<file path="src/rtl/lut_prog.sv">
`default_nettype none
// ============================================================================
// lut_prog : serially loaded lookup table with a valid/ready lookup port
// Rev 1.0
// ============================================================================
module lut_prog #(
    parameter int IN_W  = 4,
    parameter int OUT_W = 1
) (
    input  logic                 clk,
    input  logic                 rst,
    input  logic                 cfg_start,
    input  logic                 cfg_bit_valid,
    input  logic                 cfg_bit,
    output logic                 cfg_busy,
    output logic                 cfg_done,
    input  logic                 in_valid,
    input  logic [IN_W-1:0]      in_addr,
    output logic                 in_ready,
    output logic                 out_valid,
    output logic [OUT_W-1:0]     out_data,
    input  logic                 out_ready,
    output logic [2**IN_W-1:0]   nz_map
);
    localparam int DEPTH = 2**IN_W;
    localparam int TOTAL = DEPTH * OUT_W;
    localparam int K_W   = $clog2(TOTAL);
    localparam logic [K_W-1:0] K_LAST = K_W'(TOTAL - 1);

    typedef enum logic [0:0] {
        RUN  = 1'b0,
        LOAD = 1'b1
    } state_t;

    state_t           state_q;
    logic [K_W-1:0]   k_q;
    logic [TOTAL-1:0] table_q;
    logic             out_valid_q;
    logic [OUT_W-1:0] out_data_q;
    logic             cfg_done_q;
    logic [DEPTH-1:0] nz_q;

    logic [K_W-1:0]   rd_base;
    logic [OUT_W-1:0] out_data_d;
    logic             accept;

    // Table is stored flat: entry e occupies bits [e*OUT_W +: OUT_W].
    assign rd_base    = K_W'(in_addr) * K_W'(OUT_W);
    assign out_data_d = table_q[rd_base +: OUT_W];
    assign in_ready   = (state_q == RUN) && (!out_valid_q || out_ready);
    assign accept     = in_valid && in_ready;

    assign cfg_busy  = (state_q == LOAD);
    assign cfg_done  = cfg_done_q;
    assign out_valid = out_valid_q;
    assign out_data  = out_data_q;
    assign nz_map    = nz_q;

    always_ff @(posedge clk or posedge rst) begin
        if (rst) begin
            state_q     <= RUN;
            k_q         <= '0;
            table_q     <= '0;
            out_valid_q <= 1'b0;
            out_data_q  <= '0;
            cfg_done_q  <= 1'b0;
            nz_q        <= '0;
        end else begin
            cfg_done_q <= 1'b0;

            if (accept) begin
                out_valid_q <= 1'b1;
                out_data_q  <= out_data_d;
                if (out_data_d != '0) begin
                    nz_q[in_addr] <= 1'b1;
                end
            end else if (out_ready) begin
                out_valid_q <= 1'b0;
            end

            // The clear on entering LOAD deliberately overrides a same-cycle nz set.
            case (state_q)
                RUN: begin
                    if (cfg_start) begin
                        state_q <= LOAD;
                        k_q     <= '0;
                        nz_q    <= '0;
                    end
                end
                LOAD: begin
                    if (cfg_bit_valid) begin
                        table_q[k_q] <= cfg_bit;
                        if (k_q == K_LAST) begin
                            state_q    <= RUN;
                            k_q        <= '0;
                            cfg_done_q <= 1'b1;
                        end else begin
                            k_q <= k_q + 1'b1;
                        end
                    end
                end
                default: state_q <= RUN;
            endcase
        end
    end
endmodule
`default_nettype wire

</file>
<file path="config.mk">
export PLATFORM = ihp-sg13g2
export DESIGN_NAME = lut_prog
export DESIGN_NICKNAME = d
export VERILOG_FILES = /design/src/rtl/lut_prog.sv
export SDC_FILE = /design/constraint.sdc
export NUM_CORES = 1
export LEC_CHECK = 0
export ABC_AREA = 1
export BUFFER_PORTS_ARGS = -buffer_cell sg13g2_buf_2
export CORE_MARGIN = 25
export CORE_UTILIZATION = 50
export DETAILED_ROUTE_END_ITERATION = 6
export PLACE_DENSITY = 0.76
export SLEW_MARGIN = 20
export SYNTH_ARGS = -nofsm -noshare
export SYNTH_HDL_FRONTEND = slang
export SYNTH_SLANG_ARGS = --single-unit
</file>
<file path="constraint.sdc">
create_clock -name clk -period 1 [get_ports clk]
set_input_delay 0.1 -clock clk [delete_from_list [all_inputs] [get_ports clk]]
set_output_delay 0.1 -clock clk [all_outputs]
set_load 0.01 [all_outputs]
</file>
Word-level counts from Yosys, hierarchy flattened

Cells that the tools add are included.

Add/sub/neg operators: 1
Order comparisons: 4
Equal/unequal tests: 3
Shifts and indexed selects: 1
Multiplexer cells: 22
Bitwise logic cells: 2
Reduce and logical (&&, ||, !) cells: 9

Operators by type and width:

| operator                                                               | number |
|---|---|
| 16-bit two-way mux                                                     | 4 |
| 16-bit bitwise mux                                                     | 1 |
| 16-bit bitwise OR                                                      | 1 |
| 16-bit by 5-bit variable part select with 1-bit output                 | 1 |
| 4-bit two-way mux                                                      | 3 |
| 4-bit by 5-bit < comparator with 1-bit output (second input constant)  | 2 |
| 1-bit two-way mux                                                      | 10 |
| 1-bit demux with 4-bit select                                          | 2 |
| 4-bit by 1-bit >= comparator with 1-bit output (second input constant) | 2 |
| 4-bit one-hot mux with 2 select lines                                  | 1 |
| 4-bit by 1-bit adder with 4-bit output (second input constant)         | 1 |
| 4-bit == test (second input constant)                                  | 1 |
| 1-bit logical AND                                                      | 4 |
| 2-bit inequality test (second input constant)                          | 2 |
| 2-bit AND reduction                                                    | 2 |
| 1-bit one-hot mux with 2 select lines                                  | 1 |
| 2-bit nonzero test                                                     | 1 |
| 1-bit logical NOT                                                      | 1 |
| 1-bit logical OR                                                       | 1 |
| 1-bit NOT                                                              | 1 |

Bits in registers: 40
Output and inout bits: 21

Depth between registers and ports, before layout

Gate-level depths: netlist (run 1).

Word-level depth: 9
Gate-level depth with buffers: 12

Worst setup path before layout (run 1)

No wires, ideal clock.

Kind: flip-flop to flip-flop
From: register out_valid_q, in the netlist out_valid
To: register nz_q[12], in the netlist nz_map[12]
Library setup time: 0.126 ns
Arrival time: 0.832 ns
Data required time: 0.874 ns
Path slack: 0.042 ns
Stages on the path, launching flop included: 7
Path buffers: 0
Cells stage by stage: dfrbpq_1 > nor2b_1 > nor2_1 > nand2_1 > nor2_1 > nand3_1 > a21oi_1

Cells in the longest elaborated chain, start to end: 7

Ends and longest elaborated chain:

| element                        | RTL line | RTL |
|---|---|---|
| start: declaration             | 38       | `logic out_valid_q;` |
| start signal: assignment       | 64       | `out_valid_q <= 1'b0;` |
| start signal: assignment       | 72       | `out_valid_q <= 1'b1;` |
| start signal: assignment       | 78       | `out_valid_q <= 1'b0;` |
| 1-bit logical NOT (*)          | 50       | `assign in_ready = (state_q == RUN) && (!out_valid_q \|\| out_ready);` |
| 1-bit logical OR (*)           | 50       |  |
| 1-bit logical AND (*)          | 50       |  |
| net in_ready                   | 19       | `output logic in_ready,` |
| 1-bit logical AND (*)          | 51       | `assign accept = in_valid && in_ready;` |
| 16-bit two-way mux (*)         | 71       | `if (accept) begin` |
| 16-bit two-way mux             | 84       | `if (cfg_start) begin` |
| 16-bit two-way mux (*)         | 82       | `case (state_q)` |
| end signal: assignment         | 67       | `nz_q <= '0;` |
| end signal: indexed assignment | 75       | `nz_q[in_addr] <= 1'b1;` |
| end signal: assignment         | 87       | `nz_q <= '0;` |
| end: declaration               | 41       | `logic [DEPTH-1:0] nz_q;` |

The timed path passes the listed nets; every way through them passes the cells marked *.
A chain may end at the register's enable or synchronous reset.

Worst setup path after layout (run 1)

From: register table_q[2]
To: register nz_q[15], in the netlist nz_map[15]

Cells in the longest elaborated chain, start to end: 5

Ends and longest elaborated chain:

| element                                                    | RTL line | RTL |
|---|---|---|
| start: declaration                                         | 37       | `logic [TOTAL-1:0] table_q;` |
| start signal: indexed assignment                           | 92       | `table_q[k_q] <= cfg_bit;` |
| 16-bit by 5-bit variable part select with 1-bit output (*) | 49       | `assign out_data_d = table_q[rd_base +: OUT_W];` |
| 16-bit two-way mux (*)                                     | 74       | `if (out_data_d != '0) begin` |
| 16-bit two-way mux (*)                                     | 71       |  |
| 16-bit two-way mux                                         | 84       |  |
| 16-bit two-way mux (*)                                     | 82       |  |

Mark *: on every way between the ends. The rest lies on a longest branch, timed or not.

==> results by group, run 1 <==
Run status
  • Status: completed

Clocking
  • Clock buffer depth: 2
  • Clock root buffer: buf_4
  • Clock Pin Slew Worst Setup and Hold Paths: 40 ps
  • H-tree depth reported by CTS: 3
  • Total CTS buffers: 9
  • Clk Latency, worst-skew pair: around 220 ps
  • Clock sinks: 40
  • CTS tree: done

Global route
  • Metal2 Use GR: 0.125
  • Largest net degree at the start of global routing: 9
  • GR Layer Usage Metal3: 0.0721
  • First-pass GRT wire length: between 9 and 10 mm
  • GRT overflow: 0
  • Initial antenna violation count: 0
  • Vias in the first global route: approximately 1600
  • GRT Overall Usage: 0.0478
  • Metal4 GRT Util: 0
  • Busiest grt layer: Metal2

Run
  • Max Cap Viol: 0

Synth
  • Leading cell type by number of instances after synthesis: nand2_1
  • Yosys warns: 1
  • Main synth FF type: dfrbpq_1
  • Most instantiated cells after synthesis: nand2_1 (54), dfrbpq_1 (40), inv_1 (30)
  • Syn avg cell area: ~15 um^2
  • Post-Syn Instances: 230
  • Synth top area cells: dfrbpq_1 (55%), nand2_1 (11%), nand3_1 (6.1%), a21oi_1 (4.6%), inv_1 (4.6%)
  • Yosys cell types: 17
  • Syn nets: 241
  • Synth area leader: dfrbpq_1
  • Synth Register Bits: 40
  • Seq/Total Area, Yosys: 0.552
  • Post-synth top area share: 0.552
  • Synthesized cell area: around 3500 um^2

Placement
  • Hpwl dp: 4.85 mm
  • Port Buffer Count: 31
  • Placed cells: 282
  • Worst Setup Slack post-DPL: -61.9 ps
  • RePlAce Congestion: 0.513

Floorplan
  • Row cnt: 21
  • Die Y: around 130 um
  • Core area: 6630 um^2
  • Chip Width: 134 um
  • Die area: between 15000 and 20000 um^2
  • Tapcells: 0
  • IO Count: 32
  • Initial Util: 0.535

Critical path
  • Worst r2r dst: nz_map[15]$_DFF_PP0_
  • Setup crit end kind: register
  • Worst reg2reg path depth: 9
  • Data arrival, critical path: 1050 ps
  • CP Launch Type: register
  • WS Path Type: register to register
  • Worst R2R Start: table_q[2]$_DFFE_PP0P_
  • CP Max Fanout: 8
  • Worst EP required: 1090 ps
  • Register-to-register setup slack: roughly 50 ps

STA
  • Fmax: about 1100 MHz
  • Final Setup Violations: 0
  • Final Skew: between 5 and 6 ps
  • Max-fanout violation count: 0
  • Hold_ws: between 80 and 90 ps
  • Final worst-path cycle share: 0.951
  • Final critical-path required period: about 950 ps
  • Final hold vios: 0
  • Final Slew Violations: 0
  • Worst-Margin Slew: 229 ps
  • RSZ-0062 raised after global routing: yes
  • Worst slew margin: 0.909
  • Final WS setup: 48.7 ps

Cells and area
  • Final net count: between 300 and 400
  • Cell Count, Final, Fillers Out: just under 300
  • Fillers: around 350
  • # diodes: 0
  • Area grow syn2layout: 17.6%
  • Share of layout cells above drive strength 1: 0.273

Routing
  • Detailed Route WL: approximately 5.9 mm
  • Detailed-route via count: around 1600
  • Final antenna-violating net count: 0
  • DRC Markers: 0
  • Pre-Repair DR Iteration Count: 4
  • Detail-routed via count per cell: about 5.4
  • Initial detailed-routing violation count: approximately 110
  • Mean routed wirelength per cell: around 20 um

Hold path
  • Hold Path Class: primary input to register
  • Hold_sp: cfg_start
  • WHS Endpoint: cfg_busy$_DFF_PP0_
  • Hold depth: 3

Power and ir drop
  • Max VDD drop: about 15000 uV
  • Leakage: between 150 and 200 nW
  • Cell area power density: between 1000 and 1500 nW/um^2
-- worst max path at each step --
stage	from	end	slack (ps)	depth (start not counted)
final	table_q[2]$_DFFE_PP0P_	nz_map[15]$_DFF_PP0_	50	9
after global routing	table_q[3]$_DFFE_PP0P_	nz_map[15]$_DFF_PP0_	-30	9
after CTS	cfg_busy$_DFF_PP0_	table_q[6]$_DFFE_PP0P_	-20	6
after detailed placement	in_addr[0]	nz_map[11]$_DFF_PP0_	-60	12
after global placement	in_addr[0]	nz_map[9]$_DFF_PP0_	-50	12
after floorplan	out_valid$_DFFE_PP0P_	nz_map[12]$_DFF_PP0_	40	6
-- report_power, final --
part           switching (mW)  internal [mW]
clock                   0.316          0.329
sequential              0.234           3.06
combinational           0.610          0.540
-- metrics by stage --
step | instance area, um^2 | util | power [mW] | setup TNS (ps)
2_1_floorplan | 3550 | - | 3.91 | 0
3_3_place_gp | 3940 | 0.594 | 4.35 | -506
3_5_place_dp | 3940 | 0.594 | 4.39 | -731
4_1_cts | 4070 | 0.614 | 5.04 | -43.6
5_1_grt | 4170 | 0.630 | 5.39 | -47.5
6_report | 4170 | 0.630 | 5.09 | 0
-- routing by layer --
metal | wire (um) | up-vias
Metal1 | - | 895
Metal2 | 3350 | 661
Metal3 | 2430 | 25
Metal4 | 113 | 0
Metal5 | 0 | -
-- state kept, by name, indices dropped and copies added, names as in the netlist --
register and flops:
out_data 1, cfg_done 1, table_q 16, nz_map 16, out_valid 1, k_q 4
cfg_busy 1
-- timing repair --
item | CTS | global route
endpoints found under the hold margin | 0 | 0
resized for setup | 0 | 27
endpoints found under the setup margin | 3 | 34
pin swaps | 0 | 9
setup buffers | 0 | 2
hold buffers | 0 | 0
-- cells in the final DEF, fill, tap and decap left out, types with 4 or more instances in the layout --
cell / instances
nand2b_1: 4
dfrbpq_1: 31
a21oi_1: 18
dfrbpq_2: 9
nor2_1: 8
inv_1: 29
buf_2: 35
nand3_1: 24
buf_4: 10
o21ai_1: 18
buf_1: 20
nand2_1: 53
nor3_1: 4
nor2_2: 17
-- critical path, stage by stage, from the launching register on --
cell and delay [ps]:
dfrbpq_2 200, nand3_1 80, nand2_1 50, nor2_1 40
nor2b_1 70, nor2_2 50, nand2_2 60, buf_8 90
nand3_1 100, a21oi_1 90
-- layout make-up --
class | instances | area, um^2 | area share
flip-flops and latches | 40 | 1980 | 0.473
multi-input cells | 154 | 1340 | 0.320
repair buffers | 59 | 548 | 0.131
inverters | 31 | 183 | 0.0439
clock buffers | 9 | 131 | 0.0313
-- cells by family after synthesis --
| group | share of synthesized area |
|---|---|
| AO/OA/AOI/OAI | 0.0920 |
| buffers and inverters | 0.0874 |
| flip-flops | 0.552 |
| multiplexers | 0.00511 |
| AND/OR/NAND/NOR | 0.263 |
Note: power is estimated with default switching activity, not from simulation.
==> run 2, diff against run 1 <==
CORE_MARGIN = not set   (was 25)
==> run 2 against run 1 <==
Global-route usage increased by 1.1 points. Die area decreased by 21%. Non-clock buffer count is 10 higher. Core utilization up 1.2 points. Largest power group unchanged.
==> results by group, run 2 (synthesis gave the netlist of run 1 again) <==
Clocking
  • CTS tree: done
  • Clock root buffer: buf_4
  • Hold_buf cts: 0 (unchanged)
  • Clock buffer depth: 2 (unchanged)
  • H-tree depth reported by CTS: 3 (unchanged)
  • Clock Pin Slew Worst Setup and Hold Paths: 40 ps (about the same)
  • Total CTS buffers: 9 (unchanged)
  • Clock sinks: 40 (unchanged)
  • Clk Latency, worst-skew pair: 220 ps (about the same)

Power and ir drop
  • Cell area power density: 1220 nW/um^2 (-0.22%)
  • P_int: 3.97 mW (+0.97%)
  • Logic pwr share: 0.239 (+0.013)
  • Leakage: 170 nW (-3.0%)
  • Switching pwr: 1.20 mW (+3.9%)
  • Sw Ratio: 0.233 (+0.00509)
  • Max VDD drop: 21200 uV (+39%)
  • Share of power burned in registers: 0.634 (-0.013)
  • Clock network power share: 0.127 (about the same)
  • Total chip power: 5.17 mW (+1.6%)

Cells and area
  • # diodes: 0 (unchanged)
  • Area grow syn2layout: 19.8%
  • Fillers: 357 (+3.2%)
  • Final net count: 316 (+3.3%)
  • Share of layout cells above drive strength 1: 0.267 (-0.00571)
  • Commonest non-fill, non-tap cell in the layout: nand2_1
  • Leading cell types in the layout, fill and taps excluded: nand2_1 (53), buf_2 (36), dfrbpq_1 (32)

Critical path
  • CP Max Fanout: 2 (-6)
  • WS Path Type: register to register
  • CP Cell Sequence: buf_1, buf_1, buf_1, buf_1, buf_1, buf_1, buf_1, buf_1, nand2_1, o21ai_1
  • Setup crit end kind: register
  • Worst path slowest cell: dfrbpq_1
  • Max incr delay on CP: 190 ps (about the same)
  • Data arrival, critical path: 1050 ps (about the same)
  • Worst path bufs/invs: 8 (+7)
  • Cell mode on critical path: buf_1
  • CP top delay family: buffers and inverters
  • Worst EP required: 1100 ps (about the same)
  • CP Launch Type: register

Placement
  • Port Buffer Count: 31 (unchanged)
  • Worst Setup Slack post-DPL: -94.9 ps (-32.9 ps)
  • Hpwl dp: 4.60 mm (-5.0%)
  • RePlAce Congestion: 0.449 (-12%)

Routing
  • Detail-routed via count per cell: 5.52 (+2.3%)
  • Metal3 WL: 2.38 mm (-2.1%)
  • Metal4 WL: 253 um (+120%)
  • Initial detailed-routing violation count: 147 (+36%)
  • DRC Markers: 0 (unchanged)
  • Uppermost routed layer: Metal4
  • Detailed-route via count: 1673 (+5.8%)
  • Detailed Route WL: 5.98 mm (+1.4%)
  • Wl on Metal2: 3.34 mm (-0.15%)
  • Mean routed wirelength per cell: 19.7 um (-1.9%)
  • Final antenna-violating net count: 0 (unchanged)
  • Pre-Repair DR Iteration Count: 4 (unchanged)

STA
  • Worst slew margin: 0.912 (+0.00293)
  • Final Slew Violations: 0 (unchanged)
  • Worst-Margin Slew: 221 ps (-7.34 ps)
  • Final Setup Violations: 0 (unchanged)
  • Final Skew: 3.34 ps (-1.80 ps)
  • Fmax: 1050 MHz (+0.27%)
  • Final hold vios: 0 (unchanged)
  • Final worst-path cycle share: 0.949 (-0.00255)
  • RSZ-0062 raised after global routing: yes
  • Max-fanout violation count: 0 (unchanged)
  • Final critical-path required period: 949 ps (-2.55 ps)
  • Final WS setup: 51.2 ps (+2.55 ps)

Floorplan
  • Tapcells: 0 (unchanged)
  • Die area: 14200 um^2 (-21%)
  • IO Count: 32 (unchanged)
  • Row cnt: 21 (unchanged)
  • Chip Width: 119 um (-11%)
  • Die Y: 119 um (-11%)
  • Initial Util: 0.535 (unchanged)
  • Core area: 6630 um^2 (unchanged)

Run status
  • Status: completed

Global route
  • Largest net degree at the start of global routing: 9 (unchanged)
  • First-pass GRT wire length: 9.21 mm (-2.5%)
  • Vias in the first global route: 1574 (-0.19%)
  • GRT overflow: 0 (unchanged)
  • GRT Overall Usage: 0.0589 (+0.0111)
  • Initial antenna violation count: 0 (unchanged)

Run
  • Max Cap Viol: 0 (unchanged)

Hold path
  • Hold Path Class: primary input to register
run 2: layout make-up:
type / instances / area (um^2) / area share
inverter: 31 / 185 / 0.0435
clock buffer: 9 / 131 / 0.0307
sequential: 40 / 1970 / 0.464
timing repair buffer: 69 / 630 / 0.148
multi-input combinational: 154 / 1330 / 0.314
run 2: final timing paths:
kind	startpoint	to	slack, ps	depth (start not counted)
max	table_q[3]$_DFFE_PP0P_	table_q[3]$_DFFE_PP0P_	50	10
min	cfg_start	cfg_busy$_DFF_PP0_	70	3
max reg2reg	table_q[3]$_DFFE_PP0P_	table_q[3]$_DFFE_PP0P_	50	10
min reg2reg	table_q[4]$_DFFE_PP0P_	table_q[4]$_DFFE_PP0P_	290	2
max in group asynchronous	rst	table_q[2]$_DFFE_PP0P_	550	3
min in group asynchronous	rst	cfg_busy$_DFF_PP0_	160	2
run 2: power groups by stage:
stage | Combinational, mW | Sequential (mW) | Clock (mW)
after global routing | 1.39 | 3.33 | 0.742
final | 1.24 | 3.28 | 0.658
after global placement | 1.05 | 3.28 | 0
after floorplan | 0.625 | 3.29 | 0
after detailed placement | 1.08 | 3.29 | 0
after CTS | 1.10 | 3.27 | 0.679
run 2: repair_timing:
item                       in CTS  in global routing
setup buffers                   0                 14
gates cloned                    0                  0
gates resized for setup         3                 22
setup endpoints to repair       8                 26
pin swaps                       0                 16
run 2: stage by stage:
step	cells	utilization	hold WS (ps)	instance area, um^2	TNS, ps
5_1_grt	303	0.641	56.2	4250	-201
3_3_place_gp	280	0.594	280	3940	-615
2_1_floorplan	230	-	228	3550	0
4_1_cts	289	0.615	64.2	4080	0
6_report	303	0.641	68.3	4250	0
3_5_place_dp	280	0.594	283	3940	-1150
run 2: layer usage:
layer,track usage,up-vias
Metal5,0,-
Metal4,0,0
Metal3,0.0854,49
Metal2,0.159,708
Metal1,-,916
run 2: tightest hold or removal path, cell delays in order:
cell and delay, ps:
buf_2 60, inv_1 50, a21oi_1 60
==> run 3, diff against run 2 <==
MAX_ROUTING_LAYER = Metal4   (was not set)
==> run 3 against run 2 <==
Via count increased by 0.18%. Sequential share of layout area unchanged. Sequential power about the same. Clock skew increased by 0.83 ps. Register-to-register slack about the same. Die area unchanged. Core utilization unchanged. Fmax about the same. Hold slack about the same. Clock-buffer cell count unchanged. Wire length about the same.
==> results by group, run 3 (synthesis gave the netlist of run 1 again) <==
Run status
  • Status: completed

Placement
  • RePlAce Congestion: 0.553 (+23%)
  • Hpwl dp: 4.60 mm (unchanged)
  • Port Buffer Count: 31 (unchanged)
  • Worst Setup Slack post-DPL: -94.9 ps (unchanged)
  • Area after DPL: 3940 um^2 (unchanged)

Global route
  • GRT overflow: 0 (unchanged)
  • Largest net degree at the start of global routing: 9 (unchanged)
  • GRT Overall Usage: 0.0820 (+0.0231)
  • Initial antenna violation count: 0 (unchanged)
  • First-pass GRT wire length: 9.22 mm (about the same)
  • Vias in the first global route: 1578 (+0.25%)

Floorplan
  • Initial Util: 0.535 (unchanged)
  • Die Y: 119 um (unchanged)
  • Die area: 14200 um^2 (unchanged)
  • Core area: 6630 um^2 (unchanged)
  • Tapcells: 0 (unchanged)
  • Chip Width: 119 um (unchanged)
  • Row cnt: 21 (unchanged)
  • IO Count: 32 (unchanged)

Clocking
  • Clock Pin Slew Worst Setup and Hold Paths: 40 ps (about the same)
  • Clk Latency, worst-skew pair: 220 ps (about the same)
  • CTS tree: done
  • Total CTS buffers: 9 (unchanged)
  • Clock root buffer: buf_4
  • Clock sinks: 40 (unchanged)
  • Hold_buf cts: 0 (unchanged)
  • Clock buffer depth: 2 (unchanged)
  • H-tree depth reported by CTS: 3 (unchanged)

STA
  • Final worst-path cycle share: 0.949 (about the same)
  • Fmax: 1050 MHz (about the same)
  • Final Skew: 4.18 ps (+0.835 ps)
  • Final critical-path required period: 949 ps (-0.224 ps)
  • Final WS setup: 51.4 ps (+0.224 ps)
  • RSZ-0062 raised after global routing: yes
  • Final Setup Violations: 0 (unchanged)
  • Worst slew margin: 0.911 (about the same)
  • Max-fanout violation count: 0 (unchanged)
  • Final hold vios: 0 (unchanged)
  • Worst-Margin Slew: 223 ps (+1.17 ps)
  • Final Slew Violations: 0 (unchanged)

Power and ir drop
  • Leakage: 170 nW (unchanged)
  • Max VDD drop: 21200 uV (about the same)
  • Cell area power density: 1220 nW/um^2 (about the same)

Routing
  • Mean routed wirelength per cell: 19.7 um (about the same)
  • DRC Markers: 0 (unchanged)
  • Detailed-route via count: 1676 (+0.18%)
  • Detail-routed via count per cell: 5.53 (+0.18%)
  • Detailed Route WL: 5.97 mm (about the same)
  • Pre-Repair DR Iteration Count: 4 (unchanged)
  • Final antenna-violating net count: 0 (unchanged)
  • Initial detailed-routing violation count: 138 (-6.1%)

Critical path
  • Worst EP required: 1100 ps (about the same)
  • CP Launch Type: register
  • CP Max Fanout: 2 (unchanged)
  • WS Path Type: register to register
  • Data arrival, critical path: 1040 ps (about the same)
  • Setup crit end kind: register

Hold path
  • Hold Path Class: primary input to register

Cells and area
  • Area grow syn2layout: 19.8% (unchanged)
  • Share of layout cells above drive strength 1: 0.267 (unchanged)
  • Leading cell types in the layout, fill and taps excluded: nand2_1 (53), buf_2 (36), dfrbpq_1 (32)
  • # diodes: 0 (unchanged)
  • Cell area after layout: 4250 um^2 (unchanged)
  • Final net count: 316 (unchanged)
  • Commonest non-fill, non-tap cell in the layout: nand2_1
  • End-of-flow core utilization: 0.641 (unchanged)

Run
  • Max Cap Viol: 0 (unchanged)
[run 3: cell counts in the layout (fill, tap and decap cells not counted)]
No cell type changed its count.
[run 3: cell type report]
class	instances	area, um^2
inverter	31	185
timing repair buffer	69	630
sequential	40	1970
clock buffer	9	131
fill	357	2380
multi-input combinational	154	1330
[run 3: power by group]
group	switching, mW	total (mW)	internal [mW]
Combinational	0.650	1.23	0.584
Clock	0.328	0.658	0.329
Sequential	0.225	3.28	3.05
[run 3: what timing repair did]
item                                    in CTS  in global routing
resized for setup                            3                 22
endpoints found under the setup margin       8                 26
setup buffers                                0                 14
pin swaps                                    0                 16
[run 3: final timing paths]
kind                                             start                     end  slack, ps  cells after the start
worst max register to register  table_q[3]$_DFFE_PP0P_  table_q[3]$_DFFE_PP0P_         50                     10
worst min-delay path                         cfg_start      cfg_busy$_DFF_PP0_         70                      3
worst max-delay path            table_q[3]$_DFFE_PP0P_  table_q[3]$_DFFE_PP0P_         50                     10
min in group asynchronous                          rst      cfg_busy$_DFF_PP0_        160                      2
worst min register to register     nz_map[6]$_DFF_PP0_     nz_map[6]$_DFF_PP0_        290                      2
max in group asynchronous                          rst  table_q[2]$_DFFE_PP0P_        550                      3
[run 3: layer usage]
metal,GRT usage,wire (um)
Metal2,0.160,3380
Metal3,0.0854,2370
Metal4,0,215
Metal5,-,0
[run 3: worst max-delay path, stage by stage (launching register included)]
cell	delay (ps)
dfrbpq_1	190
buf_1	80
buf_1	80
buf_1	70
buf_1	70
buf_1	60
buf_1	60
buf_1	60
buf_1	70
nand2_1	50
o21ai_1	40
[run 3: through the flow]
step | power [mW] | hold slack, ps | setup TNS, ps | instances
2_1_floorplan | 3.91 | 228 | 0 | 230
3_3_place_gp | 4.33 | 280 | -615 | 280
3_5_place_dp | 4.37 | 283 | -1150 | 280
4_1_cts | 5.05 | 64.2 | 0 | 289
5_1_grt | 5.46 | 56.2 | -201 | 303
6_report | 5.17 | 68.8 | 0 | 303
